## config.mk

```make
export PLATFORM = ihp-sg13g2
export DESIGN_NAME = dmem_arbiter
export DESIGN_NICKNAME = d
export VERILOG_FILES = /design/src/rtl/dmem_pkg.sv /design/src/rtl/dmem_align_chk.sv /design/src/rtl/dmem_arbiter.sv
export SDC_FILE = /design/constraint.sdc
export NUM_CORES = 1
export LEC_CHECK = 0
export ABC_AREA = 1
export BUFFER_PORTS_ARGS = -buffer_cell sg13g2_buf_2
export CORE_MARGIN = 20
export CORE_UTILIZATION = 46
export DETAILED_ROUTE_END_ITERATION = 8
export PLACE_DENSITY = 0.78
export SKIP_LAST_GASP = 1
export SYNTH_ARGS = -nofsm -noshare
export SYNTH_HDL_FRONTEND = slang
export SYNTH_HIERARCHICAL = 1
export SYNTH_SLANG_ARGS = --single-unit
export TNS_END_PERCENT = 10
```

## constraint.sdc

```tcl
create_clock -name clk -period 1.1 [get_ports clk]
set_input_delay 0.22 -clock clk [delete_from_list [all_inputs] [get_ports clk]]
set_output_delay 0.22 -clock clk [all_outputs]
set_load 0.01 [all_outputs]
```

## src/rtl/dmem_pkg.sv

```systemverilog
// Shared types for the data-memory arbiter: access sizes, FSM states and the
// registered request record.
package dmem_pkg;

   localparam logic [2:0] SZ_BYTE = 3'b000;
   localparam logic [2:0] SZ_HALF = 3'b001;
   localparam logic [2:0] SZ_WORD = 3'b010;

   localparam int unsigned REQ_ADDR_W = 32;
   localparam int unsigned REQ_DATA_W = 32;

   typedef enum logic [1:0] {
      IDLE,
      ACCESS,
      RESP
   } state_t;

   typedef struct packed {
      logic                  write;
      logic [REQ_ADDR_W-1:0] addr;
      logic [REQ_DATA_W-1:0] wdata;
      logic [2:0]            size;
      logic                  is_unsigned;
   } req_t;

endpackage

```

## src/rtl/dmem_align_chk.sv

```systemverilog
// Combinational alignment/size check for a data-memory access; also used by
// the core's trap logic.
import dmem_pkg::*;

module dmem_align_chk (
   input  logic [1:0] addr_lo,
   input  logic [2:0] size,
   output logic       err
);

   always_comb begin
      err = 1'b0;
      case (size)
         SZ_BYTE: err = 1'b0;
         SZ_HALF: err = addr_lo[0];
         SZ_WORD: err = (addr_lo != 2'b00);
         default: err = 1'b1;
      endcase
   end

endmodule

```

## src/rtl/dmem_arbiter.sv

```systemverilog
// Two-port arbiter in front of the single data-memory port: port 0 (core MEM
// stage) has priority, port 1 (loader/debug) is guaranteed a grant after MAX_WAIT losses.
import dmem_pkg::*;

module dmem_arbiter #(
   parameter int unsigned ADDR_W   = 32,
   parameter int unsigned DATA_W   = 32,
   parameter int unsigned MAX_WAIT = 8
) (
   input  logic                  clk,
   input  logic                  rst,
   input  logic [1:0]            req_valid,
   output logic [1:0]            req_ready,
   input  logic [1:0]            req_write,
   input  logic [2*ADDR_W-1:0]   req_addr,
   input  logic [2*DATA_W-1:0]   req_wdata,
   input  logic [5:0]            req_size,
   input  logic [1:0]            req_unsigned,
   output logic [1:0]            rsp_valid,
   input  logic [1:0]            rsp_ready,
   output logic [DATA_W-1:0]     rsp_rdata,
   output logic                  rsp_err,
   output logic [ADDR_W-1:0]     mem_addr,
   output logic [DATA_W-1:0]     mem_wdata,
   output logic [2:0]            mem_load_type,
   output logic                  mem_load_unsigned,
   output logic                  mem_write,
   output logic [2:0]            mem_store_type,
   input  logic [DATA_W-1:0]     mem_rdata
);

   localparam int unsigned WAIT_W = $clog2(MAX_WAIT + 1);

   state_t            state, state_nxt;
   req_t              req_q;
   logic              owner_q;
   logic [WAIT_W-1:0] wait_cnt;
   logic              grant_vld;
   logic              grant_port;
   logic              access_err;
   req_t              grant_req;

   dmem_align_chk u_align_chk (
      .addr_lo (req_q.addr[1:0]),
      .size    (req_q.size),
      .err     (access_err)
   );

   // Grants only in IDLE; reset masks the grant so nothing is accepted while rst is high.
   always_comb begin
      grant_vld  = 1'b0;
      grant_port = 1'b0;
      if (state == IDLE && !rst) begin
         if (req_valid[1] && wait_cnt == WAIT_W'(MAX_WAIT)) begin
            grant_vld  = 1'b1;
            grant_port = 1'b1;
         end else if (req_valid[0]) begin
            grant_vld  = 1'b1;
         end else if (req_valid[1]) begin
            grant_vld  = 1'b1;
            grant_port = 1'b1;
         end
      end
   end

   always_comb begin
      req_ready = 2'b00;
      if (grant_vld) req_ready[grant_port] = 1'b1;
   end

   always_comb begin
      grant_req.write       = grant_port ? req_write[1]              : req_write[0];
      grant_req.addr        = grant_port ? req_addr[2*ADDR_W-1:ADDR_W] : req_addr[ADDR_W-1:0];
      grant_req.wdata       = grant_port ? req_wdata[2*DATA_W-1:DATA_W] : req_wdata[DATA_W-1:0];
      grant_req.size        = grant_port ? req_size[5:3]              : req_size[2:0];
      grant_req.is_unsigned = grant_port ? req_unsigned[1]            : req_unsigned[0];
   end

   always_comb begin
      state_nxt = state;
      rsp_valid = 2'b00;
      mem_write = 1'b0;
      case (state)
         IDLE: begin
            if (grant_vld) state_nxt = ACCESS;
         end
         ACCESS: begin
            mem_write = req_q.write & ~access_err;
            state_nxt = RESP;
         end
         RESP: begin
            rsp_valid[owner_q] = 1'b1;
            if (rsp_ready[owner_q]) state_nxt = IDLE;
         end
         default: state_nxt = IDLE;
      endcase
   end

   // Memory-side outputs come straight from the request register, which only
   // changes on a grant, so they hold their last values outside ACCESS.
   assign mem_addr          = req_q.addr;
   assign mem_wdata         = req_q.wdata;
   assign mem_load_type     = req_q.size;
   assign mem_store_type    = req_q.size;
   assign mem_load_unsigned = req_q.is_unsigned;

   always_ff @(posedge clk) begin
      if (rst) begin
         state     <= IDLE;
         req_q     <= '0;
         owner_q   <= 1'b0;
         wait_cnt  <= '0;
         rsp_rdata <= '0;
         rsp_err   <= 1'b0;
      end else begin
         state <= state_nxt;
         if (grant_vld) begin
            req_q   <= grant_req;
            owner_q <= grant_port;
         end
         if (state == ACCESS) begin
            rsp_rdata <= (req_q.write | access_err) ? '0 : mem_rdata;
            rsp_err   <= access_err;
         end
         if (!req_valid[1] || (grant_vld && grant_port)) begin
            wait_cnt <= '0;
         end else if (state == IDLE && wait_cnt != WAIT_W'(MAX_WAIT)) begin
            wait_cnt <= wait_cnt + 1'b1;
         end
      end
   end

endmodule
```

==> flow_summary.ini <==
[sta]
setup-tns-final_ns = -8.949
fin_crit_sh = 1.190
drv_fanout = 1
rsz0062_at_grt = yes
min_period_ns = 1.308
fmax_mhz = 764.3
worst_slack_ns = -0.2085
relSlewSlack = 0.9287
hold_slack_ns = 0.1075
worst_pin_slew_ns = 0.1788
finalSetupViolations = 84
hold_viol = 0
finClkSkew_ns = 0.005065
slew_viol_final = 0

[floorplanning]
taps = 0
placementRows = 42
start_util = 0.4683
die-area_mm2 = 0.04058
fp.dieW_um = 201.5
die_y_um = 201.5
io_pins = 285
core_area_mm2 = 0.02560

[critical_path]
ff2ff_path_depth = 13
cp.arrival_ns = 1.09
worstSetupPathType = reg2out
crit_required_ns = 0.88
r2r_start = state[1]
timing.rr.end = mem_addr[2]
worst_setup_path_end_kind = output pin
cp-start-kind = register
reg2reg_setup_slack_ns = -0.16
worstPathMaxFanout = 2

[clock_network]
cts_made_buffers = 17
h-tree-depth = 4
hold_buffers = 0
cts.sinks = 109
clk_latency_ns = 0.30
cts_tree = done
cts-root-buf = buf_8
clk_path_buf_depth = 2
path_clk_slew_ns = 0.03

[layout]
diodes = 0
drive_above_1_share = 0.5093
syn2layout_area_growth_pct = 36.28
nFillCells = 1357
fin_cells = 1182
fin_nets = 1357
fin_area_mm2 = 0.01634

[detailed_routing]
drt_iter0_drc = 224
drc = 0
ant_nets = 0
avgRoutedWirePerCell_um = 25.17
routed_wirelength_mm = 29.75
vias = 5756
dr.pass1.iters = 6
routed_via_density = 4.870

[synth]
synth_area_mm2 = 0.01199
ys_seq_elements = 109
yosys_warnings = 4
synthFlopType = dfrbpq_1
synth_top_area_share = 0.4453
synth_area_leaders = dfrbpq_1 45%, nor2b_2 15%, nand2_1 9.0%, nor2_2 6.5%, nand3_1 5.2%
synthCells = 764
synth_area_per_cell_um2 = 15.70
synth_top_area_cell = dfrbpq_1
ys_seq_area_frac = 0.4453
yosysUniqueCellTypes = 26
synth_most_common_cell = nand2_1
ys_top_cells_by_count = 148 x nand2_1, 138 x nor2b_2, 109 x dfrbpq_1

[global_route]
grt_max_degree = 17
antenna_found_initial = 0
grt_pass1_vias = 6167
grt_use_total = 0.09628
grt_pass1_wl_mm = 43.55
overflow = 0

[place]
globalplace.congestion = 0.5967
placed_area_mm2 = 0.01515
place_inst = 1134
port_buffers = 284
place_ws_ns = -0.1596
dp_hpwl_mm = 24.14

[worst_hold_path]
holdPathStages = 3
hold_end = rsp_rdata[15]
hold_class = in2reg
hold_start = mem_rdata[15]

[power_and_ir_drop]
p_leak_nw = 703.0
power_density_mw_per_mm2 = 675.5
peakVddDrop_v = 0.009919

[outcome]
violations = max-fanout violations, negative setup slack
status = finished, violations left

[job]
cap_violations = 0
metrics by stage:
| step | util | power (W) |
|---|---|---|
| after floorplan | - | 0.007056 |
| after global placement | 0.5913 | 0.007631 |
| after detailed placement | 0.5916 | 0.007664 |
| after CTS | 0.6346 | 0.01107 |
| after global routing | 0.6383 | 0.01141 |
| final | 0.6383 | 0.01104 |
final cells by class:
cell class,count,area [um2],share of cell area
clock buffers,17,749.3,0.04585
repair buffers,410,4171,0.2552
tie cells,109,791.1,0.04841
multi-input cells,518,5146,0.3149
flip-flops and latches,109,5347,0.3272
inverters,16,121.6,0.007439
clock inverters,3,16.33,0.0009992
cell families (layout without fill, tap and decap cells):
group | after synthesis | count (layout) | share of synthesized area
simple gates | 479 | 479 | 0.3889
buf+inv | 136 | 446 | 0.1303
flops | 109 | 109 | 0.4453
compound gates | 38 | 38 | 0.03364
other cells | 1 | 109 | 0.0006053
xor+xnor | 1 | 1 | 0.001211
repair_timing:
| action | CTS | global route |
|---|---|---|
| gates cloned | 0 | 0 |
| setup endpoints to repair | 58 | 109 |
| gates resized for setup | 25 | 16 |
| setup buffers | 30 | 10 |
| pin swaps | 8 | 8 |
cells in the final DEF, fill, tap and decap left out:
cell type,instances
inv_4,3
nand2b_1,1
dfrbpq_2,4
buf_2,299
nand3_1,69
inv_2,3
nand2_1,139
a21oi_2,1
a21oi_1,3
nor2_1,36
nand2_2,12
inv_8,1
tiehi,109
nor2_2,74
a22oi_1,33
buf_4,12
buf_1,67
nor2b_2,139
and3_2,1
nor3_1,4
buf_16,18
nor3_2,4
xnor2_1,1
buf_8,31
dfrbpq_1,105
inv_1,12
o21ai_1,1
power breakdown:
group	switching [W]	internal (W)
clock	0.00112	0.00218
combinational	0.000888	0.00102
sequential	0.000103	0.00573
registers in the layout, summed over array words and instances, names as in the netlist:
signal / flops
mem_addr: 32
mem_wdata: 32
rsp_rdata: 32
wait_cnt: 4
mem_load_type: 3
state: 2
mem_load_unsigned: 1
owner_q: 1
req_q: 1
rsp_err: 1
critical path, stage by stage (launching register included):
cell	delay, ns
dfrbpq_2	0.19
nor2_2	0.09
inv_2	0.05
buf_4	0.08
nor2_2	0.07
nand2_2	0.08
nand2_2	0.06
buf_8	0.08
inv_4	0.02
buf_8	0.07
routing by layer:
metal | vias to the layer above | track usage | wire length, um
Metal4 | 0 | 0.0008826 | 583
Metal1 | 3155 | - | -
Metal2 | 2495 | 0.2482 | 16690
Metal5 | - | 0 | 0
Metal3 | 106 | 0.1470 | 12480
worst max path at each step:
stage	slack, ns	endpoint	cells after the start	start
3_5_place_dp	-0.16	mem_addr[4]	11	wait_cnt[3]
2_1_floorplan	0.02	req_ready[0]	10	rst
3_3_place_gp	-0.05	mem_addr[24]	10	rst
4_1_cts	-0.14	req_ready[0]	7	state[1]
5_1_grt	-0.28	req_ready[0]	9	state[1]
6_report	-0.21	req_ready[0]	9	state[1]
Note: power is estimated with default switching activity, not from simulation.
